--- config.mk ---
export PLATFORM = ihp-sg13g2
export DESIGN_NAME = traffic_phase_timer
export DESIGN_NICKNAME = d
export VERILOG_FILES = /design/src/rtl/traffic_phase_timer.sv
export SDC_FILE = /design/constraint.sdc
export NUM_CORES = 1
export LEC_CHECK = 0
export BUFFER_PORTS_ARGS = -buffer_cell sg13g2_buf_2
export CAP_MARGIN = 15
export CORE_ASPECT_RATIO = 0.5
export CORE_MARGIN = 18
export CORE_UTILIZATION = 25
export CTS_BUF_LIST = sg13g2_buf_16
export DETAILED_ROUTE_END_ITERATION = 10
export PLACE_DENSITY = 0.53
export SLEW_MARGIN = 30
export SYNTH_ARGS = -nofsm -noshare
export SYNTH_HDL_FRONTEND = slang
export SYNTH_SLANG_ARGS = --single-unit
--- constraint.sdc ---
create_clock -name clk -period 1.59 [get_ports clk]
set_input_delay 0.318 -clock clk [delete_from_list [all_inputs] [get_ports clk]]
set_output_delay 0.318 -clock clk [all_outputs]
set_load 0.03 [all_outputs]
--- src/rtl/traffic_phase_timer.sv ---
// Four-phase traffic-light sequencer with per-phase tick countdown and BCD digits for a 2-digit display.
// Optional night flashing-yellow mode when TL_NIGHT_FLASH_EN is defined.
module traffic_phase_timer #(
  parameter int CLK_DIV = 50,
  parameter int T_NS_G  = 30,
  parameter int T_NS_Y  = 5,
  parameter int T_EW_G  = 15,
  parameter int T_EW_Y  = 5,
  parameter int CNT_W   = 7
) (
  input  logic             clk,
  input  logic             rst_n,
  input  logic             en,
`ifdef TL_NIGHT_FLASH_EN
  input  logic             night,
`endif
  output logic [1:0]       phase,
  output logic [2:0]       ns_lamp,
  output logic [2:0]       ew_lamp,
  output logic [CNT_W-1:0] cnt,
  output logic [3:0]       cnt_tens,
  output logic [3:0]       cnt_ones,
  output logic             phase_start
);

  localparam int PRESC_W = (CLK_DIV > 2) ? $clog2(CLK_DIV) : 1;
  localparam logic [PRESC_W-1:0] PRESC_MAX = PRESC_W'(CLK_DIV - 1);

  localparam logic [CNT_W-1:0] LD_NS_G = CNT_W'(T_NS_G - 1);
  localparam logic [CNT_W-1:0] LD_NS_Y = CNT_W'(T_NS_Y - 1);
  localparam logic [CNT_W-1:0] LD_EW_G = CNT_W'(T_EW_G - 1);
  localparam logic [CNT_W-1:0] LD_EW_Y = CNT_W'(T_EW_Y - 1);

  // Lamp encoding is {R,Y,G}.
  localparam logic [2:0] LAMP_R = 3'b100;
  localparam logic [2:0] LAMP_Y = 3'b010;
  localparam logic [2:0] LAMP_G = 3'b001;

  function automatic bit t_ok(input int t);
    return (t >= 1) && (t <= 99) && (t < (1 << CNT_W));
  endfunction

  if (CLK_DIV < 2) begin : g_bad_clk_div
    $error("traffic_phase_timer: CLK_DIV must be >= 2");
  end
  if (!t_ok(T_NS_G) || !t_ok(T_NS_Y) || !t_ok(T_EW_G) || !t_ok(T_EW_Y)) begin : g_bad_t
    $error("traffic_phase_timer: every T_* must be 1..99 and < 2**CNT_W");
  end

  typedef enum logic [1:0] {
    NS_G = 2'd0,
    NS_Y = 2'd1,
    EW_G = 2'd2,
    EW_Y = 2'd3
  } phase_e;

  phase_e               phase_q, phase_d;
  logic [PRESC_W-1:0]   presc_q, presc_d;
  logic [CNT_W-1:0]     cnt_q, cnt_d;
  logic [2:0]           ns_lamp_q, ns_lamp_d;
  logic [2:0]           ew_lamp_q, ew_lamp_d;
  logic                 phase_start_q, phase_start_d;
  logic                 tick;
`ifdef TL_NIGHT_FLASH_EN
  logic                 flash_q, flash_d;
  logic                 flash_on_q, flash_on_d;
`endif

  function automatic phase_e succ(input phase_e p);
    case (p)
      NS_G:    return NS_Y;
      NS_Y:    return EW_G;
      EW_G:    return EW_Y;
      default: return NS_G;
    endcase
  endfunction

  function automatic logic [CNT_W-1:0] load_of(input phase_e p);
    case (p)
      NS_G:    return LD_NS_G;
      NS_Y:    return LD_NS_Y;
      EW_G:    return LD_EW_G;
      default: return LD_EW_Y;
    endcase
  endfunction

  // Exactly one direction is ever non-red, because both lamps come from a single phase value.
  function automatic logic [5:0] lamps_of(input phase_e p);
    case (p)
      NS_G:    return {LAMP_G, LAMP_R};
      NS_Y:    return {LAMP_Y, LAMP_R};
      EW_G:    return {LAMP_R, LAMP_G};
      default: return {LAMP_R, LAMP_Y};
    endcase
  endfunction

  assign tick = en && (presc_q == PRESC_MAX);

  always_ff @(posedge clk or negedge rst_n) begin
    if (!rst_n) begin
      phase_q       <= NS_G;
      presc_q       <= '0;
      cnt_q         <= LD_NS_G;
      ns_lamp_q     <= LAMP_G;
      ew_lamp_q     <= LAMP_R;
      phase_start_q <= 1'b0;
`ifdef TL_NIGHT_FLASH_EN
      flash_q       <= 1'b0;
      flash_on_q    <= 1'b0;
`endif
    end else begin
      phase_q       <= phase_d;
      presc_q       <= presc_d;
      cnt_q         <= cnt_d;
      ns_lamp_q     <= ns_lamp_d;
      ew_lamp_q     <= ew_lamp_d;
      phase_start_q <= phase_start_d;
`ifdef TL_NIGHT_FLASH_EN
      flash_q       <= flash_d;
      flash_on_q    <= flash_on_d;
`endif
    end
  end

  always_comb begin
    phase_d       = phase_q;
    presc_d       = presc_q;
    cnt_d         = cnt_q;
    phase_start_d = 1'b0;

    if (en) begin
      presc_d = tick ? '0 : presc_q + PRESC_W'(1);
    end

    if (tick) begin
      if (cnt_q != '0) begin
        cnt_d = cnt_q - CNT_W'(1);
      end else begin
        phase_d       = succ(phase_q);
        cnt_d         = load_of(succ(phase_q));
        phase_start_d = 1'b1;
      end
    end

`ifdef TL_NIGHT_FLASH_EN
    flash_d    = flash_q;
    flash_on_d = flash_on_q;
    // Night mode overrides any phase advance decided above in the same cycle.
    if (night) begin
      phase_d       = NS_Y;
      cnt_d         = '0;
      phase_start_d = 1'b0;
      if (!flash_q) begin
        flash_d    = 1'b1;
        flash_on_d = 1'b1;
        presc_d    = '0;
      end else if (tick) begin
        flash_on_d = !flash_on_q;
      end
    end else if (flash_q) begin
      flash_d       = 1'b0;
      flash_on_d    = 1'b0;
      phase_d       = NS_G;
      cnt_d         = LD_NS_G;
      presc_d       = '0;
      phase_start_d = 1'b1;
    end
`endif
  end

  always_comb begin
    {ns_lamp_d, ew_lamp_d} = lamps_of(phase_d);
`ifdef TL_NIGHT_FLASH_EN
    if (flash_d) begin
      ns_lamp_d = flash_on_d ? LAMP_Y : 3'b000;
      ew_lamp_d = flash_on_d ? LAMP_Y : 3'b000;
    end
`endif
  end

  // cnt never exceeds 98, so a compare chain for the tens digit is enough.
  always_comb begin
    cnt_tens = 4'd0;
    for (int i = 1; i < 10; i++) begin
      if (int'(cnt_q) >= i * 10) cnt_tens = 4'(i);
    end
    cnt_ones = 4'(int'(cnt_q) - int'(cnt_tens) * 10);
  end

  assign phase       = phase_q;
  assign cnt         = cnt_q;
  assign ns_lamp     = ns_lamp_q;
  assign ew_lamp     = ew_lamp_q;
  assign phase_start = phase_start_q;

endmodule

--- ihp-sg13g2_excerpts/config.mk ---
# Excerpt of ihp-sg13g2/config.mk
# The design's config.mk overrides what is set with ?=.
export DONT_USE_CELLS += \
sg13g2_lgcp_1 \
sg13g2_sighold \
sg13g2_slgcp_1 \
sg13g2_dfrbp_2
export IO_PLACER_V ?= Metal2
export IO_PLACER_H ?= Metal3
export CORE_MARGIN ?= 17.5
export PLACE_DENSITY ?= 0.65
export MIN_ROUTING_LAYER    ?= Metal2
export MAX_ROUTING_LAYER    ?= Metal5
--- ihp-sg13g2_excerpts/tech.lef ---
# Excerpt of ihp-sg13g2/lef/sg13g2_tech.lef
LAYER Metal2
  TYPE ROUTING ;
  DIRECTION VERTICAL ;
  PITCH 0.48 ;
  WIDTH 0.20 ;
END Metal2
LAYER Metal3
  TYPE ROUTING ;
  DIRECTION HORIZONTAL ;
  PITCH 0.42 ;
  WIDTH 0.20 ;
END Metal3
LAYER Metal4
  TYPE ROUTING ;
  DIRECTION VERTICAL ;
  PITCH 0.48 ;
  WIDTH 0.20 ;
END Metal4
LAYER Metal5
  TYPE ROUTING ;
  DIRECTION HORIZONTAL ;
  PITCH 0.42 ;
  WIDTH 0.20 ;
END Metal5
# Excerpt of ihp-sg13g2/lef/sg13g2_stdcell.lef
SITE CoreSite
  CLASS CORE ;
  SIZE 0.48 BY 3.78 ;
END CoreSite
--- ihp-sg13g2_excerpts/setRC.tcl ---
# Excerpt of ihp-sg13g2/setRC.tcl
# kohm/um and pF/um, for estimates until the routed wires are extracted.
set_layer_rc -layer Metal2 -resistance 2.53519E-03 -capacitance 1.69121E-04
set_layer_rc -layer Metal3 -resistance 1.54329E-03 -capacitance 1.82832E-04
set_layer_rc -layer Metal4 -resistance 6.31424E-04 -capacitance 1.66454E-04
set_layer_rc -layer Metal5 -resistance 6.84051E-04 -capacitance 8.57431E-05
set_wire_rc -signal -resistance 2.07259E-03 -capacitance 1.73072E-04
set_wire_rc -clock -resistance 2.48603E-03 -capacitance 1.44812E-04
--- ihp-sg13g2_excerpts/cells.lib ---
/* Excerpt of the cell library that the flow read, with its values unchanged. It holds, for a
   selection of cell families, the type with the most instances after synthesis (run 1). Some cells
   of the worst setup path after synthesis (run 1) are included. Some of that path's arcs have their
   delay table, with only the index points near the path's slews and loads. Where several tables fit
   an arc's edges, the slowest sets its delay; tables that set no delay on this path are left out.
   Everything else is left out. */
/* ihp-sg13g2/lib/sg13g2_stdcell_typ_1p20V_25C.lib */
library (sg13g2_stdcell_typ_1p20V_25C) {
  delay_model : table_lookup;
  capacitive_load_unit (1,pf);
  leakage_power_unit : "1pW";
  time_unit : "1ns";
  voltage_unit : "1V";
  nom_temperature : 25;
  nom_voltage : 1.2;
  operating_conditions (sg13g2_stdcell_typ_1p20V_25C) {
    process : 1;
    temperature : 25;
    voltage : 1.2;
  }
  lu_table_template (TIMING_DELAY_7x7ds1) {
    variable_1 : input_net_transition;
    variable_2 : total_output_net_capacitance;
  }
  cell (sg13g2_a21oi_1) {
    area : 9.072;
    cell_leakage_power : 114.477;
    pin (Y) {
      direction : "output";
      function : "!((A1*A2)+B1)";
    }
    pin (A1) {
      direction : "input";
      capacitance : 0.00301392;
    }
    pin (A2) {
      direction : "input";
      capacitance : 0.00304949;
    }
    pin (B1) {
      direction : "input";
      capacitance : 0.00287829;
    }
  }
  cell (sg13g2_a22oi_1) {
    area : 10.8486;
    pin (Y) {
      direction : "output";
      function : "!((A1*A2)+(B1*B2))";
      timing () {
        related_pin : "B1";
        timing_sense : negative_unate;
        timing_type : combinational;
        when : "(A1 * !A2)";
        cell_rise (TIMING_DELAY_7x7ds1) {
          index_1 ("0.0186, 0.0966, 0.174");
          index_2 ("0.001, 0.0234, 0.039");
          values ( \
            "0.0570122, 0.189285, 0.279486", \
            "0.0875936, 0.225227, 0.315707", \
            "0.108453, 0.259634, 0.350844" \
          );
        }
      }
    }
    pin (A1) {
      direction : "input";
      capacitance : 0.00310361;
    }
    pin (A2) {
      direction : "input";
      capacitance : 0.00309569;
    }
    pin (B1) {
      direction : "input";
      capacitance : 0.00303787;
    }
    pin (B2) {
      direction : "input";
      capacitance : 0.00301539;
    }
  }
  cell (sg13g2_buf_1) {
    area : 7.2576;
    pin (X) {
      direction : "output";
      function : "A";
      timing () {
        related_pin : "A";
        timing_sense : positive_unate;
        timing_type : combinational;
        cell_fall (TIMING_DELAY_7x7ds1) {
          index_1 ("0.0186, 0.0966, 0.174");
          index_2 ("0.001, 0.0234, 0.039");
          values ( \
            "0.0526983, 0.107891, 0.142774", \
            "0.0854813, 0.142136, 0.177085", \
            "0.105421, 0.163464, 0.198522" \
          );
        }
      }
    }
    pin (A) {
      direction : "input";
      capacitance : 0.00226339;
    }
  }
  cell (sg13g2_dfrbpq_1) {
    area : 48.9888;
    cell_leakage_power : 510.516;
    pin (Q) {
      direction : "output";
      function : "IQ";
      timing () {
        related_pin : "CLK";
        timing_sense : non_unate;
        timing_type : rising_edge;
        cell_fall (TIMING_DELAY_7x7ds1) {
          index_1 ("0.0186, 0.0966, 0.174");
          index_2 ("0.001, 0.0234, 0.039");
          values ( \
            "0.154285, 0.209118, 0.243731", \
            "0.191894, 0.246853, 0.281603", \
            "0.217177, 0.272107, 0.306819" \
          );
        }
      }
    }
    pin (CLK) {
      direction : "input";
      capacitance : 0.00276968;
    }
    pin (D) {
      direction : "input";
      capacitance : 0.00141962;
    }
    pin (RESET_B) {
      direction : "input";
      capacitance : 0.00508666;
    }
    ff (IQ,IQN) {
      clear : "RESET_B'";
      clocked_on : "CLK";
      next_state : "D";
    }
  }
  cell (sg13g2_nand3_1) {
    area : 9.072;
    pin (Y) {
      direction : "output";
      function : "!(A*B*C)";
      timing () {
        related_pin : "A";
        timing_sense : negative_unate;
        timing_type : combinational;
        cell_fall (TIMING_DELAY_7x7ds1) {
          index_1 ("0.0186, 0.0966");
          index_2 ("0.001, 0.0234");
          values ( \
            "0.0439296, 0.180243", \
            "0.0694206, 0.217081" \
          );
        }
      }
    }
    pin (A) {
      direction : "input";
      capacitance : 0.00287977;
    }
    pin (B) {
      direction : "input";
      capacitance : 0.00300949;
    }
    pin (C) {
      direction : "input";
      capacitance : 0.00297917;
    }
  }
  cell (sg13g2_nor2_1) {
    area : 7.2576;
    cell_leakage_power : 82.9235;
    pin (Y) {
      direction : "output";
      function : "!(A+B)";
    }
    pin (A) {
      direction : "input";
      capacitance : 0.00304068;
    }
    pin (B) {
      direction : "input";
      capacitance : 0.00291906;
    }
  }
  cell (sg13g2_o21ai_1) {
    area : 9.072;
    cell_leakage_power : 126.64;
    pin (Y) {
      direction : "output";
      function : "!((A1+A2)*B1)";
    }
    pin (A1) {
      direction : "input";
      capacitance : 0.00337155;
    }
    pin (A2) {
      direction : "input";
      capacitance : 0.0033406;
    }
    pin (B1) {
      direction : "input";
      capacitance : 0.00320963;
    }
  }
  cell (sg13g2_xnor2_1) {
    area : 14.5152;
    pin (Y) {
      direction : "output";
      function : "!(A^B)";
      timing () {
        related_pin : "B";
        timing_sense : non_unate;
        timing_type : combinational;
        cell_rise (TIMING_DELAY_7x7ds1) {
          index_1 ("0.0966, 0.174, 0.3294, 0.6408");
          index_2 ("0.0234, 0.039");
          values ( \
            "0.216223, 0.306536", \
            "0.250497, 0.341779", \
            "0.310498, 0.410206", \
            "0.402467, 0.524303" \
          );
        }
      }
    }
    pin (A) {
      direction : "input";
      capacitance : 0.00562179;
    }
    pin (B) {
      direction : "input";
      capacitance : 0.00508831;
    }
  }
}
* Yosys cells after proc, flatten, opt, wreduce, memory -nomap -nowiden
Cells that the tools add are included.
** Word-level totals
- Flip-flop bits (word level) :: 22
- Bits of input ports :: 3
- Word-level logic and storage cells :: 50
** Cells by class
- $add $sub $neg :: 3
- Multiply operators :: 1
- Order comparisons :: 9
- Equal/unequal tests :: 6
- Muxes and demuxes :: 20
- Reductions and logical operators :: 5
** Operator list (number)
- $mux 4 :: 7
- $ge 7x6->1 const B :: 3
- $ge 7x7->1 const B :: 3
- $pmux 6 s3 :: 1
- $ge 7x5->1 const B :: 2
- $mux 2 :: 5
- $pmux 5 s2 :: 1
- $ge 7x4->1 const B :: 1
- $mux 7 :: 1
- $reduce_bool 7->1 :: 1
- $sub 7x1->7 const B :: 1
- $add 6x1->6 const B :: 1
- $eq 2x2->1 const B :: 3
- $eq 6x6->1 const B :: 1
- $logic_not 2->1 :: 3
- $mux 6 :: 1
- $pmux 2 s3 :: 1
- $eq 2x1->1 const B :: 2
- $mul 4x3->3 const B :: 1
- $sub 4x4->4 :: 1
- $mux 1 :: 3
- $logic_and 1x1->1 :: 1

* Logic depth before layout (Yosys ltp)
Gate-level depths: netlist (run 1).
- Word-level depth :: 12
- Depth in mapped cells :: 7

* Worst setup path before layout (run 1)
Ideal clock, no wire load.
- Kind :: register to output
- From :: register cnt_q[5] (netlist: cnt[5])
- To :: output port cnt_ones[1]
- Arrival :: 1322 ps
- Data required time :: 1272 ps
- Path slack :: -50 ps
- Cell stages (with the launch flop) :: 7
- Path through :: dfrbpq_1 -> buf_1 -> buf_1 -> o21ai_1 -> nand3_1 -> a22oi_1 -> xnor2_1
** Between the ends
- Cells in the longest elaborated chain, start to end :: 12
- Elaborated cells between the ends (all ways) :: 20
** RTL lines
- start: declaration :: RTL line 59 : logic [CNT_W-1:0] cnt_q, cnt_d;
- start signal: assignment :: RTL line 114 : cnt_q <= cnt_d;
- $ge 7x4->1 :: RTL line 185 : if (int'(cnt_q) >= i * 10) cnt_tens = 4'(i);
- $mux 1 :: RTL line 185
- $mux 2 :: RTL line 185
- $mux 4 (6 in series) :: RTL line 185
- $mux 4 * :: RTL line 185
- named net cnt_tens[0] :: RTL line 21 : output logic [3:0] cnt_tens,
- $mul 4x3->3 * :: RTL line 187 : cnt_ones = 4'(int'(cnt_q) - int'(cnt_tens) * 10);
- $sub 4x4->4 * :: RTL line 187
- end: declaration :: RTL line 22 : output logic [3:0] cnt_ones,
Mark *: on every way through the listed nets, which the timed path passes. The rest lies on a longest branch.

* Worst setup path in the final report (run 1)
- From :: register cnt_q[5] (netlist: cnt[5])
- To :: output port cnt_ones[1]
** Between the ends
- Cells in the longest elaborated chain, start to end :: 12
- Elaborated cells between the ends (all ways) :: 20
** RTL lines (RTL line)
- $ge 7x4->1 :: 185
- $mux 1 :: 185
- $mux 2 :: 185
- $mux 4 (6 in series) :: 185
- $mux 4 * :: 185
- $mul 4x3->3 * :: 187
- $sub 4x4->4 * :: 187
Every way passes the cells marked *; elsewhere a longest branch is shown, timed or not.

* Use of the excerpt's cells after synthesis (run 1)
** Instances and area
- dfrbpq_1 :: number 21, total area 1028.8 µm²
- o21ai_1 :: number 15, total area 136.1 µm²
- nor2_1 :: number 14, total area 101.6 µm²
- a21oi_1 :: number 13, total area 117.9 µm²
- a22oi_1 :: number 10, total area 108.5 µm²
- buf_1 :: number 9, total area 65.3 µm²
- nand3_1 :: number 8, total area 72.6 µm²
- xnor2_1 :: number 6, total area 87.1 µm²
- other types (20) :: number 65, total area 644.1 µm²
- all cells :: number 161, total area 2362.0 µm²

* Slew, load and delay along the worst setup path after synthesis (run 1)
Ideal clock, no wire load.
** Start of the path
- Kind :: register to output
- Launch clock arrival :: 0.0000 ns
** Arcs
- dfrbpq_1 :: timing arc CLK -> Q, edge in and out rise -> fall, slew at the input 0.0000 ns, fanout 2, load capacitance 0.0322 pF, cell delay 0.2197 ns
- buf_1 :: timing arc A -> X, edge in and out fall -> fall, slew at the input 0.1050 ns, fanout 8, load capacitance 0.0211 pF, cell delay 0.1385 ns
- buf_1 :: timing arc A -> X, edge in and out fall -> fall, slew at the input 0.0739 ns, fanout 10, load capacitance 0.0321 pF, cell delay 0.1517 ns
- o21ai_1 :: timing arc A1 -> Y, edge in and out fall -> rise, slew at the input 0.1061 ns, fanout 1, load capacitance 0.0029 pF, cell delay 0.1115 ns
- nand3_1 :: timing arc A -> Y, edge in and out rise -> fall, slew at the input 0.0726 ns, fanout 1, load capacitance 0.0029 pF, cell delay 0.0738 ns
- a22oi_1 :: timing arc B1 -> Y, edge in and out fall -> rise, slew at the input 0.0582 ns, fanout 2, load capacitance 0.0351 pF, cell delay 0.2754 ns
- xnor2_1 :: timing arc B -> Y, edge in and out rise -> rise, slew at the input 0.3266 ns, fanout 1, load capacitance 0.0300 pF, cell delay 0.3515 ns
** At the end point
- Arrival :: 1.3221 ns
- Data required time :: 1.2720 ns
- Path slack :: -0.0501 ns

==> metrics, run 1 <==
mux cell area share after synthesis=3.07%; post-route insts no fill=202; sequential cell area=0.00103 mm²; Max-slew headroom=89.6%; Metal2 WL=2660 µm; share of layout cells above drive strength 1=18.8%; worst slew pin tran=0.261 ns; CTS Sinks=21; CTS root buf=buf_16; n_diodes=0; Setup-failing EPs final=0; Critical Path AT=1.18 ns; HPWL Detailed=3660 µm; P_leak=383 nW; Seq cells post-synth=21; Multi-input gate area=0.00118 mm²; synth cell count leaders=dfrbpq_1 (21), o21ai_1 (15), nor2_1 (14); RSZ-0062 raised after global routing=no; combinational family with the most area after synthesis=simple AND/OR/NAND/NOR gates; Initial DRT Pass Iterations=4; Routed Metal3 length=2000 µm; vias in the first global route=1261; Critical path origin=cnt[5]; Netlist cell types=28; CP Capture Type=output pin; Filler cells=593; syn_area_per_cell=14.7 µm²; power per cell area=548 mW/mm²; Clk Latency, worst-skew pair=0.13 ns; Synth Instances=161; Final nets=204; Residual DRC=0; gr ovfl total=0; Setup TNS Final=0 ns; Vias/cell=6.00; Worst VDD drop=3660 µV; WP data required=1.27 ns; post-synthesis sequential area ratio=43.6%; part of the cycle the worst path needs=94.2%; CTS Hold Bufs=0; Inserted Clock Buffers=5; fin crit period=1.50 ns; most instantiated library cell after synthesis=dfrbpq_1; CP Class=flip-flop to output pin; drt initial violations=74; Site Rows=17; antenna-violating nets left=0; Worst-path clk slew=0.02 ns; start point of the worst hold path=presc_q[0]; Fin. Hold Viols=0; XOR/XNOR share of the synthesized area=5.53%; largest net degree at the start of global routing=9; post-placement cell count=194; clk buf depth=2; r2r startpoint=cnt[6]; CP Max Fanout=8; crit path launch type=flip-flop; largest cells by area after synthesis=dfrbpq_1 (44%), o21ai_1 (5.8%), a21oi_1 (5.0%), a22oi_1 (4.6%), nor2_1 (4.3%); H-tree levels=2; area leader, netlist=dfrbpq_1; Die X-Extent=173 µm; status=finished, final reports clean; Metal4 wire len=84 µm; first-pass GRT wire length=7780 µm; Buffers on Ports=26; routed vias=1212; Die H=105 µm; hold crit path type=flip-flop to flip-flop; area of the die=0.0182 mm²; Tot GR Track Use=3.70%; synthesis-to-layout area growth=22.4%; Ys Warns=1; routed len/inst=23.5 µm; compound-cell area share of the yosys netlist=17.0%; ys flop type=dfrbpq_1; synthesized area=0.00236 mm²; Max Cap Violations=0; CTS tree=done; pins over their fanout limit=0; max frequency=667 MHz; clk_skew=0.00168 ns; initial antenna violation count=0; Initial Utilization=26.9%; net count after synthesis=164; final WL=4750 µm; simple-gate share of the synthesized area=24.4%; total core area=0.00879 mm²; share of the synthesized area in the top cell type=43.6%; I/O pin total=27; worst hold slack=0.278 ns; routability cong.=0.465; max-slew violations=0; Tapcells=0
registers in the layout, summed over array words and instances (netlist names):
register / count
cnt: 7
presc_q: 6
ew_lamp: 3
ns_lamp: 3
phase: 1
phase_start: 1
placed cells by master, fill, tap and decap left out, types with 5 or more instances in the layout:
cell type | Yosys | routed
o21ai_1 | 15 | 15
nor2_1 | 14 | 14
nand2b_1 | 7 | 7
buf_1 | 9 | 16
nand2_1 | 6 | 6
buf_16 | 0 | 5
a22oi_1 | 10 | 10
inv_1 | 13 | 14
xnor2_1 | 6 | 6
dfrbpq_1 | 21 | 21
and2_1 | 11 | 11
a21oi_1 | 13 | 13
nand3_1 | 8 | 8
buf_2 | 0 | 27
report_power, final:
part / internal, mW / switching, mW
Sequential: 0.791 / 0.0592
Clock: 0.463 / 0.168
Combinational: 0.0554 / 0.0466
per-layer routing:
| metal | GRT usage, % | vias to the layer above | part of all wire (%) |
|---|---|---|---|
| Metal4 | 0 | 0 | 1.8 |
| Metal2 | 10.1 | 543 | 56 |
| Metal5 | 0 | - | 0 |
| Metal3 | 5.41 | 20 | 42 |
| Metal1 | - | 649 | - |
cells by family after synthesis:
kind of cell,after synthesis
buf+inv,23
flops,21
xor+xnor,9
compound gates,41
simple gates,63
mux,4
critical path, stage by stage, from the launching register on:
cell	delay (ns)
dfrbpq_1	0.27
buf_1	0.19
or3_1	0.12
nand3_1	0.08
a22oi_1	0.12
xnor2_1	0.12
buf_2	0.14
worst paths after layout:
kind                                    end  slack, ns  depth (start not counted)
worst min-delay path             presc_q[0]       0.28                          1
worst max-delay path            cnt_ones[1]       0.09                          6
max in group asynchronous            cnt[5]       0.84                          2
worst max register to register   ns_lamp[1]       0.30                          8
min in group asynchronous        ew_lamp[0]       0.42                          1
worst min register to register   presc_q[0]       0.28                          1
layout make-up:
cell class / instances / share of cell area (%)
Multi-Input combinational cell: 117 / 40.9
Sequential cell: 21 / 35.6
Timing Repair Buffer: 43 / 12.5
Clock buffer: 5 / 7.85
Inverter: 13 / 2.57
Clock inverter: 3 / 0.565
through the flow:
stage          setup slack, ns  power [mW]  utilization [%]  instance area, µm²
3_3_place_gp             0.214       0.951             30.1                2650
2_1_floorplan         0.000609       0.919                -                2370
5_1_grt                0.00618        1.64             32.9                2890
3_5_place_dp             0.204       0.954             30.1                2650
4_1_cts                 0.0570        1.59             32.9                2890
6_report                0.0918        1.58             32.9                2890
what timing repair did:
item,CTS,global route
setup buffers,0,0
setup endpoints to repair,0,2
resized for setup,0,1
No activity file was read; power rests on OpenSTA's default activity.
==> run 2: changes to the inputs <==
--- a/config.mk
+++ b/config.mk
@@ -7,7 +7,6 @@
 export LEC_CHECK = 0
 export BUFFER_PORTS_ARGS = -buffer_cell sg13g2_buf_2
 export CAP_MARGIN = 15
-export CORE_ASPECT_RATIO = 0.5
 export CORE_MARGIN = 18
 export CORE_UTILIZATION = 25
 export CTS_BUF_LIST = sg13g2_buf_16
==> metrics, run 2 (synthesis results as in run 1) <==
largest net degree at the start of global routing=9 (unchanged); status=finished, final reports clean; RSZ-0062 raised after global routing=no; CP Class=flip-flop to output pin; part of the cycle the worst path needs=93.5% (-0.69 points); clk buf depth=2 (unchanged); max FFs per register=7 (unchanged); share of layout cells above drive strength 1=21.6% (+2.8 points); drt initial violations=115 (+55%); sequential cell area=0.00103 mm² (+0.18%); Inserted Clock Buffers=5 (unchanged); n_diodes=0 (unchanged); pins over their fanout limit=0 (unchanged); Reg-to-Reg End=ns_lamp[1]; Tapcells=0 (unchanged); initial antenna violation count=0 (unchanged); most frequent cells in the layout=buf_2 (31), dfrbpq_1 (20), o21ai_1 (15); final WL=4660 µm (-1.9%); Setup TNS Final=0 ns (unchanged); Critical path origin=cnt[5]; routed vias=1247 (+2.9%); worst setup path end=cnt_ones[1]; Clk Latency, worst-skew pair=0.13 ns (about the same); max incr delay on CP=0.21 ns (-0.06 ns); Die X-Extent=133 µm (-23%); vias in the first global route=1222 (-3.1%); CP Max Fanout=7 (-1); worst r2r path cells=6 (-2); total core area=0.00916 mm² (+4.2%); Setup-failing EPs final=0 (unchanged); power per cell area=540 mW/mm² (-1.4%); worst reg-to-reg setup slack=0.33 ns (+0.03 ns); Fin. Hold Viols=0 (unchanged); area of the die=0.0177 mm² (-2.3%); Residual DRC=0 (unchanged); clk_skew=0.000446 ns (-0.00123 ns); worst-path cell chain=buf_2 > buf_1 > nand3_1 > a21oi_1 > a22oi_1 > xnor2_1 > buf_2; critical path depth=7 (+1); final core occ=31.8% (-1.0 points); Tot GR Track Use=3.75% (+0.046 points); H-tree levels=2 (unchanged); Max Cap Violations=0 (unchanged); CTS root buf=buf_16; Critical path buffers and inverters=3 (+1); r2r startpoint=presc_q[0]; Tot Pwr=1.58 mW (-0.52%); crit path launch type=flip-flop; CP Capture Type=output pin; Vias/cell=6.11 (+1.9%); Max-slew headroom=90.0% (+0.43 points); worst slew pin tran=0.250 ns (-0.0108 ns); hold crit path type=flip-flop to flip-flop; antenna-violating nets left=0 (unchanged); Die H=133 µm (+27%); P_leak=405 nW (+5.9%); routed len/inst=22.8 µm (-2.9%); max frequency=672 MHz (+0.74%); Worst-path clk slew=0.02 ns (about the same); CTS Sinks=21 (unchanged); Critical Path AT=1.17 ns (about the same); first-pass GRT wire length=7560 µm (-2.9%); CTS tree=done; Filler cells=625 (+5.4%); Multi-input gate area=0.00119 mm² (+0.31%); fin crit period=1.49 ns (-0.0110 ns); max-slew violations=0 (unchanged); synthesis-to-layout area growth=23.5%; commonest non-fill, non-tap cell in the layout=buf_2; gr ovfl total=0 (unchanged); Site Rows=25 (+8); critical path's top delay family=buffers and inverters; Worst VDD drop=4680 µV (+28%); slowest CP cell=dfrbpq_2; HPWL Detailed=3620 µm (-1.0%); CP dominant cell by count=buf_2; Initial Utilization=25.8% (-1.1 points); Initial DRT Pass Iterations=4 (unchanged); routability cong.=0.462 (-0.71%); Final nets=206 (+0.98%); I/O pin total=27 (unchanged); WP data required=1.27 ns (about the same); Buffers on Ports=26 (unchanged); CTS Hold Bufs=0 (unchanged)
[run 2: changes by cell type in the layout (fill, tap and decap cells not counted), sizes merged]
cell / previous run / this run
buf: 48 / 50
[run 2: routing by layer]
| metal | track usage (%) | vias to the layer above | part of all wire [%] | wire (µm) |
|---|---|---|---|---|
| Metal4 | 0 | 0 | 3.6 | 166 |
| Metal3 | 5.77 | 29 | 44 | 2040 |
| Metal2 | 9.71 | 565 | 53 | 2450 |
| Metal1 | - | 653 | - | - |
| Metal5 | 0 | - | 0 | 0 |
[run 2: what timing repair did]
action                     in CTS  in global routing
gates resized for setup         0                  5
setup endpoints to repair       0                  3
setup buffers                   0                  1
hold endpoints to repair        0                  0
[run 2: worst reg2reg max path: stages (launching register included)]
cell	delay (ns)
dfrbpq_1	0.20
nand3_1	0.13
nor4_2	0.26
nand4_1	0.16
buf_1	0.16
xnor2_1	0.16
nor2_1	0.07
[run 2: how the worst min path moves through the flow]
stage / startpoint / to / slack (ns) / depth (start not counted)
floorplan: presc_q[0] / presc_q[0] / 0.26 / 1
global placement: presc_q[0] / presc_q[0] / 0.27 / 1
detailed placement: presc_q[0] / presc_q[0] / 0.28 / 1
CTS: presc_q[0] / presc_q[0] / 0.28 / 1
global route: presc_q[0] / presc_q[0] / 0.30 / 1
finish: presc_q[0] / presc_q[0] / 0.28 / 1
[run 2: cell type report]
type | count | share of cell area [%]
sequential | 21 | 35.3
multi-input combinational | 117 | 40.7
inverter | 13 | 2.55
timing repair buffer | 45 | 13.1
clock buffer | 5 | 7.77
clock inverter | 3 | 0.560
[run 2: stage by stage]
step | cells | instance area, µm² | setup WS (ns) | hold WS, ns
after floorplan | 161 | 2370 | 0.000609 | 0.257
after global placement | 195 | 2660 | 0.171 | 0.273
after detailed placement | 195 | 2660 | 0.165 | 0.280
after CTS | 203 | 2900 | 0.0458 | 0.282
after global routing | 204 | 2920 | 0.0117 | 0.298
final | 204 | 2920 | 0.103 | 0.277
[run 2: report_power, final]
| part | switching, mW | total (mW) | internal [mW] |
|---|---|---|---|
| Combinational | 0.0415 | 0.0972 | 0.0557 |
| Sequential | 0.0591 | 0.850 | 0.791 |
| Clock | 0.165 | 0.628 | 0.463 |
| Total | 0.265 | 1.58 | 1.31 |
==> run 3: changes to the inputs <==
--- a/config.mk
+++ b/config.mk
@@ -7,9 +7,11 @@
 export LEC_CHECK = 0
 export BUFFER_PORTS_ARGS = -buffer_cell sg13g2_buf_2
 export CAP_MARGIN = 15
+export CORE_ASPECT_RATIO = 0.7
 export CORE_MARGIN = 18
 export CORE_UTILIZATION = 25
 export CTS_BUF_LIST = sg13g2_buf_16
+export CTS_CLUSTER_SIZE = 4
 export DETAILED_ROUTE_END_ITERATION = 10
 export PLACE_DENSITY = 0.53
 export SLEW_MARGIN = 30
==> metrics, run 3 (synthesis results as in run 1) <==
Initial DRT Pass Iterations=4 (unchanged); drt initial violations=40 (-65%); CTS root buf=buf_16; largest net degree at the start of global routing=9 (unchanged); CP Max Fanout=8 (+1); Initial Utilization=25.7% (-0.056 points); routed vias=1224 (-1.8%); n_diodes=0 (unchanged); worst slew pin tran=0.232 ns (-0.0180 ns); crit path launch type=flip-flop; Critical Path AT=1.16 ns (about the same); Worst VDD drop=4800 µV (+2.6%); Clk Latency, worst-skew pair=0.13 ns (about the same); part of the cycle the worst path needs=92.9% (-0.68 points); CTS Sinks=21 (unchanged); Tapcells=0 (unchanged); clk buf depth=2 (unchanged); synthesis-to-layout area growth=23.1%; Site Rows=21 (-16%); P_leak=406 nW (+0.24%); Max-slew headroom=90.7% (+0.72 points); Tot Pwr=1.58 mW (+0.23%); hold crit path type=flip-flop to flip-flop; most frequent cells in the layout=buf_2 (28), dfrbpq_1 (20), o21ai_1 (15); share of layout cells above drive strength 1=21.4% (-0.18 points); routed len/inst=23.3 µm (+2.1%); Die X-Extent=152 µm (+14%); pins over their fanout limit=0 (unchanged); clk_skew=0.000516 ns (+0.0000705 ns); max-slew violations=0 (unchanged); area of the die=0.0179 mm² (+0.63%); vias in the first global route=1281 (+4.8%); Inserted Clock Buffers=5 (unchanged); H-tree levels=2 (unchanged); I/O pin total=27 (unchanged); Buffers on Ports=26 (unchanged); worst hold path depth=1 (unchanged); final WL=4680 µm (+0.58%); Fin. Hold Viols=0 (unchanged); final core occ=31.7% (-0.17 points); Residual DRC=0 (unchanged); max frequency=677 MHz (+0.74%); worst-path cell chain=buf_2 > buf_1 > xor2_1 > a21oi_1 > a21o_1 > a22oi_1 > buf_2; HPWL Detailed=3630 µm (+0.36%); Die H=117 µm (-12%); status=finished, final reports clean; first-pass GRT wire length=7720 µm (+2.1%); commonest non-fill, non-tap cell in the layout=buf_2; RSZ-0062 raised after global routing=yes; WP data required=1.27 ns (about the same); CP dominant cell by count=buf_2; CP Capture Type=output pin; antenna-violating nets left=0 (unchanged); max FFs per register=7 (unchanged); Setup-failing EPs final=0 (unchanged); Vias/cell=6.09 (-0.38%); worst r2r path cells=7 (+1); max incr delay on CP=0.26 ns (+0.05 ns); initial antenna violation count=0 (unchanged); Tot GR Track Use=3.64% (-0.11 points); CP Class=flip-flop to output pin; Final nets=203 (-1.5%); routability cong.=0.461 (-0.13%); fin crit period=1.48 ns (-0.0109 ns); power per cell area=543 mW/mm² (+0.54%); worst hold slack=0.276 ns (-0.000495 ns); total core area=0.00918 mm² (+0.22%); gr ovfl total=0 (unchanged); Max Cap Violations=0 (unchanged); Worst-path clk slew=0.02 ns (about the same); slowest CP cell=dfrbpq_1; CTS tree=done
run 3: cell types whose count changed in the layout (fill, tap and decap cells not counted), sizes merged:
cell and change:
buf -3
run 3: cell type report:
type | instances | area, µm²
sequential | 21 | 1030
multi-input combinational | 117 | 1190
timing repair buffer | 42 | 372
clock inverter | 3 | 16.3
fill | 628 | 6270
inverter | 13 | 76.2
clock buffer | 5 | 227
run 3: worst max-delay path: cells and delay by family, from the launching register on:
kind	cells	cell delay, ns
buffers and inverters	3	0.40
AOI/OAI and AO/OA	3	0.26
DFF	1	0.26
xor gates and xnor gates	1	0.11
run 3: report_power, final:
| part | switching (mW) | total (mW) | internal (mW) |
|---|---|---|---|
| Combinational | 0.0431 | 0.0985 | 0.0554 |
| Clock | 0.167 | 0.630 | 0.463 |
| Sequential | 0.0590 | 0.850 | 0.791 |
| Total | 0.269 | 1.58 | 1.31 |
run 3: path summary, 6_finish.rpt:
kind,start,to,slack [ns]
min,presc_q[0],presc_q[0],0.28
min reg2reg,presc_q[0],presc_q[0],0.28
max reg2reg,cnt[3],ew_lamp[0],0.29
min in group asynchronous,rst_n,ew_lamp[0],0.43
max,cnt[1],cnt_ones[3],0.11
max in group asynchronous,rst_n,presc_q[2],0.87
run 3: per-layer routing:
metal	global-route usage [%]	wire (µm)	up-vias	part of all wire, %
Metal1	-	-	649	-
Metal2	8.46	2340	562	50
Metal3	6.34	2280	13	49
Metal4	0	55	0	1.2
Metal5	0	0	-	0
run 3: per-stage QoR:
stage / TNS (ns) / cell area (µm²) / worst slack [ns] / instances
after floorplan: 0 / 2370 / 0.000609 / 161
after global placement: 0 / 2650 / 0.207 / 192
after detailed placement: 0 / 2650 / 0.187 / 192
after CTS: 0 / 2890 / 0.0519 / 200
after global routing: -0.00742 / 2910 / -0.00489 / 201
final: 0 / 2910 / 0.114 / 201
run 3: what timing repair did:
action	in CTS	in global routing
gates resized for setup	0	5
setup buffers	0	1
hold buffers	0	0
setup endpoints to repair	0	3
